--- config.mk ---
export PLATFORM = asap7
export DESIGN_NAME = gpio_bank_mm
export DESIGN_NICKNAME = d
export VERILOG_FILES = /design/src/rtl/gpio_pkg.sv /design/src/rtl/gpio_channel.sv /design/src/rtl/gpio_bank_mm.sv
export SDC_FILE = /design/constraint.sdc
export NUM_CORES = 1
export LEC_CHECK = 0
export ABC_CLOCK_PERIOD_IN_PS = 355
export BUFFER_PORTS_ARGS = -buffer_cell BUFx2_ASAP7_75t_R
export CAP_MARGIN = 20
export CORE_MARGIN = 2
export CORE_UTILIZATION = 47
export CORNER = BC
export CTS_CLUSTER_SIZE = 20
export DETAILED_ROUTE_END_ITERATION = 6
export PLACE_DENSITY = 0.74
export SYNTH_ARGS = -nofsm -noshare
export SYNTH_HDL_FRONTEND = slang
export SYNTH_SLANG_ARGS = --single-unit
--- constraint.sdc ---
# times in ps, capacitances in fF
create_clock -name clk -period 355 [get_ports clk]
set_clock_uncertainty 10 [all_clocks]
set_input_delay 88.75 -clock clk [delete_from_list [all_inputs] [get_ports clk]]
set_output_delay 88.75 -clock clk [all_outputs]
set_load 5 [all_outputs]
--- src/rtl/gpio_pkg.sv ---
// Shared register map for the memory-mapped GPIO bank: per-channel offsets,
// channel stride and address-split helpers.
package gpio_pkg;

  localparam logic [4:0] GPIO_OUT_OFS  = 5'h00;
  localparam logic [4:0] GPIO_IN_OFS   = 5'h04;
  localparam logic [4:0] GPIO_IE_OFS   = 5'h08;
  localparam logic [4:0] GPIO_RISE_OFS = 5'h0C;
  localparam logic [4:0] GPIO_FALL_OFS = 5'h10;
  localparam logic [4:0] GPIO_PEND_OFS = 5'h14;

  localparam logic [7:0] CH_STRIDE = 8'h20;

  typedef enum logic [4:0] {
    REG_OUT  = GPIO_OUT_OFS,
    REG_IN   = GPIO_IN_OFS,
    REG_IE   = GPIO_IE_OFS,
    REG_RISE = GPIO_RISE_OFS,
    REG_FALL = GPIO_FALL_OFS,
    REG_PEND = GPIO_PEND_OFS
  } gpio_reg_e;

  // Channel number of a byte address; 8 channels fill the 8-bit window.
  function automatic logic [2:0] chIndex(input logic [7:0] a);
    return 3'(a / CH_STRIDE);
  endfunction

  // Word-aligned register offset within a channel.
  function automatic logic [4:0] regOffset(input logic [7:0] a);
    return {a[4:2], 2'b00};
  endfunction

endpackage

--- src/rtl/gpio_channel.sv ---
// One GPIO channel: 2-flop synchroniser, optional debounce (GPIO_DEBOUNCE_EN),
// edge detection, OUT/IE/RISE_EN/FALL_EN registers and sticky W1C pending bits.
module gpio_channel
  import gpio_pkg::*;
#(
  parameter int WIDTH     = 8,
  parameter int DB_CYCLES = 16
) (
  input  logic             clk,
  input  logic             rst,
  input  logic [WIDTH-1:0] pin,
  input  logic             wrEn,
  input  logic [4:0]       regOfs,
  input  logic [WIDTH-1:0] wd,
  output logic [WIDTH-1:0] rdData,
  output logic [WIDTH-1:0] outReg,
  output logic             irqReq
);

  logic [WIDTH-1:0] s1, s2, f, prev;
  logic [WIDTH-1:0] ie, riseEn, fallEn, pend;
  logic [WIDTH-1:0] setBits, clrBits;

  // NOTE: sequential state uses <= so every flop samples pre-edge values.
  always_ff @(posedge clk or negedge rst) begin
    if (!rst) begin
      s1   <= '0;
      s2   <= '0;
      prev <= '0;
    end else begin
      s1   <= pin;
      s2   <= s1;
      prev <= f;
    end
  end

`ifdef GPIO_DEBOUNCE_EN
  localparam int CW = $clog2(DB_CYCLES + 1);

  logic [CW-1:0] dbCnt [WIDTH];

  // f follows s2 only once s2 has disagreed with it for DB_CYCLES edges in a row.
  // NOTE: the counter array is reset like any other flop; it is state, not storage.
  always_ff @(posedge clk or negedge rst) begin
    if (!rst) begin
      f <= '0;
      for (int i = 0; i < WIDTH; i++) dbCnt[i] <= '0;
    end else begin
      for (int i = 0; i < WIDTH; i++) begin
        if (s2[i] == f[i]) begin
          dbCnt[i] <= '0;
        end else if (dbCnt[i] == CW'(DB_CYCLES - 1)) begin
          f[i]     <= s2[i];
          dbCnt[i] <= '0;
        end else begin
          dbCnt[i] <= dbCnt[i] + CW'(1);
        end
      end
    end
  end
`else
  localparam int unusedDbCycles = DB_CYCLES;

  assign f = s2;
`endif

  // NOTE: every always_comb output gets a default first so no latch is inferred.
  always_comb begin
    setBits = ((f & ~prev) & riseEn) | ((~f & prev) & fallEn);
    clrBits = '0;
    if (wrEn && regOfs == REG_PEND) clrBits = wd;
  end

  always_ff @(posedge clk or negedge rst) begin
    if (!rst) begin
      outReg <= '0;
      ie     <= '0;
      riseEn <= '0;
      fallEn <= '0;
    end else if (wrEn) begin
      case (regOfs)
        REG_OUT:  outReg <= wd;
        REG_IE:   ie     <= wd;
        REG_RISE: riseEn <= wd;
        REG_FALL: fallEn <= wd;
        default:  ;
      endcase
    end
  end

  // A new edge in the same cycle as a W1C write keeps its bit set.
  always_ff @(posedge clk or negedge rst) begin
    if (!rst) pend <= '0;
    else      pend <= (pend & ~clrBits) | setBits;
  end

  always_comb begin
    rdData = '0;
    case (regOfs)
      REG_OUT:  rdData = outReg;
      REG_IN:   rdData = f;
      REG_IE:   rdData = ie;
      REG_RISE: rdData = riseEn;
      REG_FALL: rdData = fallEn;
      REG_PEND: rdData = pend;
      default:  rdData = '0;
    endcase
  end

  assign irqReq = |(pend & ie);

endmodule

--- src/rtl/gpio_bank_mm.sv ---
// Memory-mapped bank of CHANNELS GPIO channels with one registered level interrupt.
// Optional input debounce is enabled by defining GPIO_DEBOUNCE_EN.
module gpio_bank_mm
  import gpio_pkg::*;
#(
  parameter int WIDTH     = 8,
  parameter int CHANNELS  = 2,
  parameter int DB_CYCLES = 16
) (
  input  logic                      clk,
  input  logic                      rst,
  input  logic                      sel,
  input  logic                      we,
  input  logic [7:0]                addr,
  input  logic [31:0]               wd,
  output logic [31:0]               rd,
  input  logic [CHANNELS*WIDTH-1:0] gpio_in,
  output logic [CHANNELS*WIDTH-1:0] gpio_out,
  output logic                      irq
);

  logic [2:0]          chSel;
  logic [4:0]          regOfs;
  logic [WIDTH-1:0]    chRd [CHANNELS];
  logic [CHANNELS-1:0] irqVec;
  logic [WIDTH-1:0]    rdMux;
  logic [31:0]         unusedWd;
  logic [1:0]          unusedAddr;

  assign chSel      = chIndex(addr);
  assign regOfs     = regOffset(addr);
  assign unusedWd   = wd;
  assign unusedAddr = addr[1:0];

  for (genvar c = 0; c < CHANNELS; c++) begin : gCh
    gpio_channel #(
      .WIDTH     (WIDTH),
      .DB_CYCLES (DB_CYCLES)
    ) uCh (
      .clk    (clk),
      .rst    (rst),
      .pin    (gpio_in[c*WIDTH +: WIDTH]),
      .wrEn   (sel && we && chSel == 3'(c)),
      .regOfs (regOfs),
      .wd     (wd[WIDTH-1:0]),
      .rdData (chRd[c]),
      .outReg (gpio_out[c*WIDTH +: WIDTH]),
      .irqReq (irqVec[c])
    );
  end

  // Channels beyond CHANNELS never match, so their window reads as zero.
  always_comb begin
    rdMux = '0;
    for (int c = 0; c < CHANNELS; c++) begin
      if (sel && chSel == 3'(c)) rdMux = chRd[c];
    end
    rd = 32'(rdMux);
  end

  always_ff @(posedge clk or negedge rst) begin
    if (!rst) irq <= 1'b0;
    else      irq <= |irqVec;
  end

endmodule

== After elaboration in Yosys (flattened, before gate mapping) ==
Index checks and enable logic that the tools add are counted.

* Register bits: 129
* Bits of input ports: 60
* Output and inout port bits: 49
* Word-level logic and storage cells: 69

* Equality and inequality tests: 6
* Muxes and demuxes: 6
* Bitwise gates (word level): 22
* Reduce and logical (&&, ||, !) cells: 18

{| class="wikitable"
|+ Operators by type and width
! cell !! count
|-
| AND 8 bit || 12
|-
| case mux 8 bit (6 select lines) || 2
|-
| inverter 8 bit || 6
|-
| 2-to-1 mux 8 bit || 4
|-
| bitwise OR 8 bit || 4
|-
| AND reduction 2 bit || 8
|-
| OR reduction 16 bit || 1
|-
| logical AND 1 bit || 7
|-
| == test 3 x 1 -> 1 bit (second input constant) || 2
|-
| == test 3 x 2 -> 1 bit (second input constant) || 2
|-
| == test 3 bit (second input constant) || 2
|-
| logical NOT 5 bit || 1
|-
| logical NOT 3 bit || 1
|}

== Depth between registers and ports, before layout ==
Gate-level depths: netlist of the first run.

* Word-level depth: 7
* Gate-level depth with buffers: 8
* Depth with buffers taken out: 5

== By module ==
Synthesis of the first run repeated with hierarchy kept, for this count alone.

* Cell total of the unflattened synthesis: 594
* Area, all modules: 92.248 µm²

{| class="wikitable"
|+ By module, submodules not included
! module !! times used !! cells each !! area an instance (µm²) !! sequential area each (µm²)
|-
| gpio_channel at gCh[1].uCh || 1 || 270 || 43.725 || 24.261
|-
| gpio_channel at gCh[0].uCh || 1 || 265 || 43.492 || 24.261
|-
| gpio_bank_mm || 1 || 59 || 5.030 || 0.379
|}

== Worst setup path before layout of the first run ==
OpenSTA, ideal clock, no wires.

* Kind: in2out
* Start: in addr[4]
* End: out rd[0]
* Arrival: 220.8 ps
* Path slack: 35.4 ps
* Cell stages on the path: 7
* Path buffers: 2
* Cell sequence: BUFx3 -> INVx2 -> BUFx3 -> NAND2x2 -> OAI22x1 -> AO222x2 -> AO22x1

* Word-level cells in the longest chain between the ends: 4

{| class="wikitable"
|+ Ends and longest elaborated chain
! what !! line !! source
|-
| start, declared || gpio_bank_mm.sv:14 || <nowiki>input logic [7:0] addr,</nowiki>
|-
| == test 3 bit, or another cell as far along || gpio_channel.sv:99 || <nowiki>case (regOfs)</nowiki>
|-
| case mux 8 bit (6 select lines) || gpio_channel.sv:99 ||
|-
| 2-to-1 mux 8 bit || gpio_bank_mm.sv:56 || <nowiki>if (sel && chSel == 3'(c)) rdMux = chRd[c];</nowiki>
|-
| 2-to-1 mux 8 bit * || gpio_bank_mm.sv:56 ||
|-
| end, declared || gpio_bank_mm.sv:16 || <nowiki>output logic [31:0] rd,</nowiki>
|}

Every way passes the cells marked *; elsewhere a longest branch is shown, timed or not.

== Final worst setup path of the first run ==
Same ends and word-level chain as after synthesis.

==> results_dict.tcl, run 1 <==
set metrics [dict create \
    cts.sinks 129 \
    outcome "finished, final reports clean" \
    critPathMaxFanout 10 \
    hold_violations 0 \
    grt_max_degree 90 \
    fillers 967 \
    cap_viol_max_count 0 \
    insertion_delay_ps 63 \
    synth_area_per_cell_um2 0.1517 \
    port_buffers 58 \
    core_area_um2 192.6 \
    ys_types 36 \
    fp.dieW_um 18.06 \
    fin_crit_ps 348.6 \
    clkTransAtPathRegs_ps 12 \
    dp.cells 878 \
    leakage_nw 54.67 \
    grt_use_m3 0.1490 \
    grt_pass1_vias 5744 \
    critPathMaxStageDelay_ps 32 \
    criticalPathCategory "in -> out" \
    clk_path_buf_depth 2 \
    wl_per_cell_um 2.224 \
    synth_area_um2 92.86 \
    cp.required_ps 256 \
    final.setup.tns_ps 0 \
    antenna_cells 0 \
    endpoint_kind "primary output" \
    setup_viol_count_final 0 \
    cts_tree "done" \
    synth_warnings 1 \
    worst_slew_pin_slew_ps 276.0 \
    die-area_um2 326.0 \
    fmax_mhz 2869 \
    p_per_area_mw_per_mm2 12360 \
    ys_seq_elements 129 \
    drt_iter0_drc 194 \
    multi_input_area_um2 34.82 \
    worstPathCellList "BUFx2 -> INVx2 -> BUFx3 -> NAND2x2 -> OAI22x1 -> AO222x2 -> AO22x1 -> BUFx2" \
    arrival_ps 250 \
    vias 6335 \
    synthCells 612 \
    hp-class "in -> reg" \
    nets 855 \
    dieHeight_um 18.06 \
    cts_hold_buf 0 \
    drv_slew 0 \
    crit_top_cell "BUFx2" \
    wirelength_um 2024 \
    via_per_inst 6.962 \
    relSlewSlack 0.1374 \
    ys_seq_area_frac 0.5266 \
    start_util 0.4822 \
    grt_overflow 0 \
    rows 51 \
    startpoint_type "input pin" \
    gr-usage-m2 0.1709 \
    drc 0 \
    ant_nets 0 \
    grt_pass1_wl_um 3124 \
    track_usage 0.07600 \
    dr.pass1.iters 4 \
    place_congestion 0.5917 \
    area_growth_syn_to_layout_pct 16.38 \
    drive_gt1_frac 0.2339 \
    cts_buffers 17 \
    hpwl_um 1449 \
    rsz0062_at_grt "no" \
    cts-root-buf "BUFx4" \
    use_m4 0.02897 \
    grt.busiest_layer "M2" \
    fin_cells 910 \
    ios 109 \
    crit_path_top_delay_cell "AO222x2" \
    seqCellArea_um2 48.90 \
    mostFrequentLayoutCells "129 x DFFASRHQNx1, 129 x TIEHIx1, 81 x INVx1" \
    htree_num_levels 4 \
    finalCritPeriodShare 0.9819 \
    peakVddDrop_v 0.004609 \
]
## final cells by class
class | instances | share of cell area
tap | 102 | 0.02752
clock inverter | 10 | 0.01012
clock buffer | 22 | 0.03886
timing repair buffer | 73 | 0.05302
tie | 153 | 0.06193
sequential | 129 | 0.4525
multi-input combinational | 338 | 0.3222
inverter | 83 | 0.03386
## stage by stage
step	instance area, um^2	hold slack, ps	total power, mW	setup WS [ps]	util
after CTS	108.1	12.23	1.339	6.371	0.5611
after global placement	102.8	20.95	0.7561	6.956	0.5336
final	108.1	13.00	1.336	6.431	0.5611
after floorplan	99.46	20.83	0.7187	35.43	-
after detailed placement	102.8	21.09	0.7586	7.860	0.5336
after global routing	108.1	10.28	1.370	3.368	0.5611
## kinds of logic (layout without fill, tap and decap cells)
| group | count (synthesis) | in the layout | share of synthesized area |
|---|---|---|---|
| buffers and inverters | 143 | 188 | 0.09766 |
| AOI/OAI and AO/OA | 148 | 148 | 0.1799 |
| other | 2 | 153 | 0.0009421 |
| and+or+nand+nor | 190 | 190 | 0.1949 |
| DFF | 129 | 129 | 0.5266 |
## sequential cells by signal (all words and copies together) (netlist names)
name and cells:
gCh.uCh.f 16, gCh.uCh.fallEn 16, gCh.uCh.ie 16, gCh.uCh.outReg 16, gCh.uCh.pend 16, gCh.uCh.prev 16, gCh.uCh.riseEn 16, gCh.uCh.s1 16
irq 1
## worst max-delay path, delay by kind of cell
family / cells / cell delay, ps
buffers and inverters: 4 / 70
AND/OR/NAND/NOR: 1 / 21
AO/OA/AOI/OAI: 3 / 64
## path summary, 6_finish.rpt
path                       cells after the start                  to  slack, ps                from
setup / recovery                               8               rd[0]          6             addr[4]
hold / removal                                 1    gCh[0].uCh.s1[2]         13          gpio_in[2]
setup reg to reg                               3                 irq        227  gCh[0].uCh.pend[5]
hold reg to reg                                1     gCh[0].uCh.f[5]         18    gCh[0].uCh.s1[5]
max in group asynchronous                      2  gCh[1].uCh.pend[0]        217                 rst
min in group asynchronous                      2    gCh[0].uCh.s1[7]         24                 rst
## layer usage
| layer | up-vias | routed length [um] |
|---|---|---|
| M2 | 3558 | 709 |
| M4 | 69 | 249 |
| M7 | - | 0 |
| M6 | 0 | 0 |
| M5 | 0 | 66 |
| M1 | 2234 | - |
| M3 | 474 | 998 |
## report_power, final
part	internal, mW	total [mW]	switching (mW)
clock network	0.344	0.583	0.240
logic	0.0859	0.203	0.117
registers	0.511	0.550	0.0385
total	0.941	1.34	0.395
## cell usage after synthesis
master | n | area (um^2)
AND2x2 | 5 | 0.4374
AND2x4 | 1 | 0.1458
AND3x1 | 17 | 1.487
AND4x1 | 7 | 0.7144
AO21x1 | 43 | 3.762
AO21x2 | 3 | 0.3062
AO221x1 | 5 | 0.7290
AO222x2 | 3 | 0.5249
AO22x1 | 7 | 0.9185
AO32x1 | 1 | 0.1166
AO33x2 | 1 | 0.1458
AOI21x1 | 2 | 0.2333
BUFx12f | 2 | 0.5249
BUFx2 | 37 | 2.697
BUFx3 | 13 | 1.137
BUFx4f | 4 | 0.4666
BUFx6f | 4 | 0.5832
DFFASRHQNx1 | 129 | 48.90
INVx1 | 81 | 3.543
INVx2 | 2 | 0.1166
NAND2x1 | 70 | 6.124
NAND2x2 | 1 | 0.1458
NAND3x1 | 15 | 2.406
NOR2x1 | 30 | 2.624
NOR2x2 | 2 | 0.2916
OA211x2 | 19 | 2.216
OA21x2 | 34 | 3.470
OA222x2 | 1 | 0.1750
OA22x2 | 10 | 1.458
OA33x2 | 1 | 0.1458
OAI21x1 | 4 | 0.4666
OAI22x1 | 14 | 2.041
OR3x1 | 39 | 3.412
OR4x1 | 3 | 0.3062
TIEHIx1 | 1 | 0.04374
TIELOx1 | 1 | 0.04374
## repair_timing
action                                  in CTS  in global routing
resized for setup                            0                  1
setup buffers                                0                  0
endpoints found under the hold margin        0                  0
endpoints found under the setup margin       0                  1
(Power assumes the default switching activity.)
==> run 2, diff against run 1 <==
--- a/config.mk
+++ b/config.mk
@@ -9,11 +9,11 @@
 export BUFFER_PORTS_ARGS = -buffer_cell BUFx2_ASAP7_75t_R
 export CAP_MARGIN = 20
 export CORE_MARGIN = 2
-export CORE_UTILIZATION = 47
+export CORE_UTILIZATION = 60
 export CORNER = BC
 export CTS_CLUSTER_SIZE = 20
 export DETAILED_ROUTE_END_ITERATION = 6
-export PLACE_DENSITY = 0.74
+export PLACE_DENSITY = 0.9
 export SYNTH_ARGS = -nofsm -noshare
 export SYNTH_HDL_FRONTEND = slang
 export SYNTH_SLANG_ARGS = --single-unit
==> run 2 against run 1 <==
Final area about the same. Worst hold slack better by 2.1 ps. Critical endpoint is now rd[6]. Maximum frequency fell by 0.30%. Die area down 17%. Setup slack got worse by 1.1 ps. Combinational power about the same. Sequential cell count unchanged. Via count did not move. Global-route usage increased by 1.7 points. Critical path depth stayed put. First-iteration DRC count is 2.6% lower. Power is 3.4% higher.
==> results_dict.tcl, run 2 (synthesized netlist as in run 1, its figures left out) <==
set metrics [dict create \
    relSlewSlack 0.5658 \
    nets 855 \
    die-area_um2 270.3 \
    path_depth 8 \
    seqCellArea_um2 48.90 \
    post-cts-setup-buffers 0 \
    grt_overflow 0 \
    r2r_start "gCh[0].uCh.pend[3]" \
    track_usage 0.09329 \
    ios 109 \
    wirelength_um 2023 \
    leakage_nw 55.40 \
    rsz0062_at_grt "no" \
    arrival_ps 251 \
    htree_num_levels 4 \
    cap_viol_max_count 0 \
    vias 6335 \
    wl_per_cell_um 2.253 \
    criticalPathCategory "in -> out" \
    cts.sinks 129 \
    drt_iter0_drc 189 \
    cp.required_ps 256 \
    drc 0 \
    antenna_cells 0 \
    area_growth_syn_to_layout_pct 16.47 \
    dieHeight_um 16.44 \
    via_per_inst 7.055 \
    cts-root-buf "BUFx4" \
    worstPathCellList "BUFx2 -> INVx2 -> BUFx3 -> NAND2x2 -> OAI22x1 -> AO222x2 -> AO22x1 -> BUFx2" \
    hold_violations 0 \
    fillers 712 \
    cts_buffers 17 \
    multi_input_area_um2 34.88 \
    start_util 0.6180 \
    place_ws_ps 2.755 \
    rows 45 \
    critical_path_buf_inv_count 4 \
    clkTransAtPathRegs_ps 11 \
    place_congestion 0.5900 \
    fmax_mhz 2860 \
    fin_ws_ps 5.365 \
    drv_slew 0 \
    crit_start "addr[4]" \
    peakVddDrop_v 0.004092 \
    critPathMaxFanout 8 \
    hp-class "in -> reg" \
    cts_tree "done" \
    startpoint_type "input pin" \
    mostFrequentLayoutCells "129 x DFFASRHQNx1, 129 x TIEHIx1, 80 x INVx1" \
    fp.dieW_um 16.44 \
    setup_viol_count_final 0 \
    crit_family "buffers and inverters" \
    reg2reg_to "irq" \
    finalCritPeriodShare 0.9849 \
    endpoint_kind "primary output" \
    outcome "finished, final reports clean" \
    crit_end "rd[6]" \
    drive_gt1_frac 0.2351 \
    core_area_um2 150.2 \
    ant_nets 0 \
    clk_path_buf_depth 2 \
    worst_slew_pin_slew_ps 138.9 \
    port_buffers 58 \
    grt_pass1_vias 5999 \
    dr.pass1.iters 4 \
    crit_top_cell "BUFx2" \
    hpwl_um 1486 \
    reg2reg_slack_ps 229 \
    hold_ws_ps 15.13 \
    insertion_delay_ps 62 \
    total_power_mw 1.381 \
    critPathMaxStageDelay_ps 32 \
    crit_path_top_delay_cell "AO222x2" \
    final.setup.tns_ps 0 \
    grt_pass1_wl_um 3163 \
    grt_max_degree 57 \
    p_per_area_mw_per_mm2 12770 \
    utilization 0.7198 \
    fin_crit_ps 349.6 \
    ff2ff_path_depth 3 \
]
run 2: how the worst min path moves through the flow:
stage	endpoint	cells past startpoint	start
global route	gCh[1].uCh.s1[6]	1	gpio_in[14]
global placement	gCh[1].uCh.f[1]	1	gCh[1].uCh.s1[1]
finish	gCh[0].uCh.s1[1]	1	gpio_in[1]
CTS	gCh[1].uCh.s1[4]	1	gpio_in[12]
floorplan	gCh[0].uCh.f[0]	1	gCh[0].uCh.s1[0]
detailed placement	gCh[1].uCh.f[0]	1	gCh[1].uCh.s1[0]
run 2: stage by stage:
step | cells | cell area [um^2]
after global placement | 866 | 102.5
after detailed placement | 866 | 102.5
after CTS | 898 | 108.1
after global routing | 898 | 108.2
after floorplan | 763 | 99.46
final | 898 | 108.2
run 2: worst register-to-register path, stage by stage (launching register included):
cell         delay [ps]
DFFASRHQNx1          52
OA22x2               25
AND4x1               13
NAND2x1              11
run 2: area by class of cell:
class	instances	area share
clock buffers	26	0.04691
clock inverters	6	0.004314
inverters	83	0.03397
multi-input cells	338	0.3225
flip-flops and latches	129	0.4521
well taps	90	0.02427
tie cells	153	0.06188
repair buffers	73	0.05406
run 2: per-layer routing:
layer  vias to the layer above  wire [um]  global-route usage
M4                          70        321             0.03742
M6                           0          0                   0
M5                           2         64             0.02682
M2                        3472        608              0.1997
M7                           -          0                   0
M3                         557       1028              0.1924
M1                        2234          -                   -
run 2: what timing repair did:
item | in CTS | in global routing
gates resized for setup | 0 | 3
endpoints found under the hold margin | 0 | 0
endpoints found under the setup margin | 0 | 6
hold buffers | 0 | 0
run 2: power breakdown:
group / internal, mW / switching [mW] / total (mW)
Sequential: 0.511 / 0.0393 / 0.550
Clock: 0.403 / 0.223 / 0.627
Combinational: 0.0867 / 0.118 / 0.205
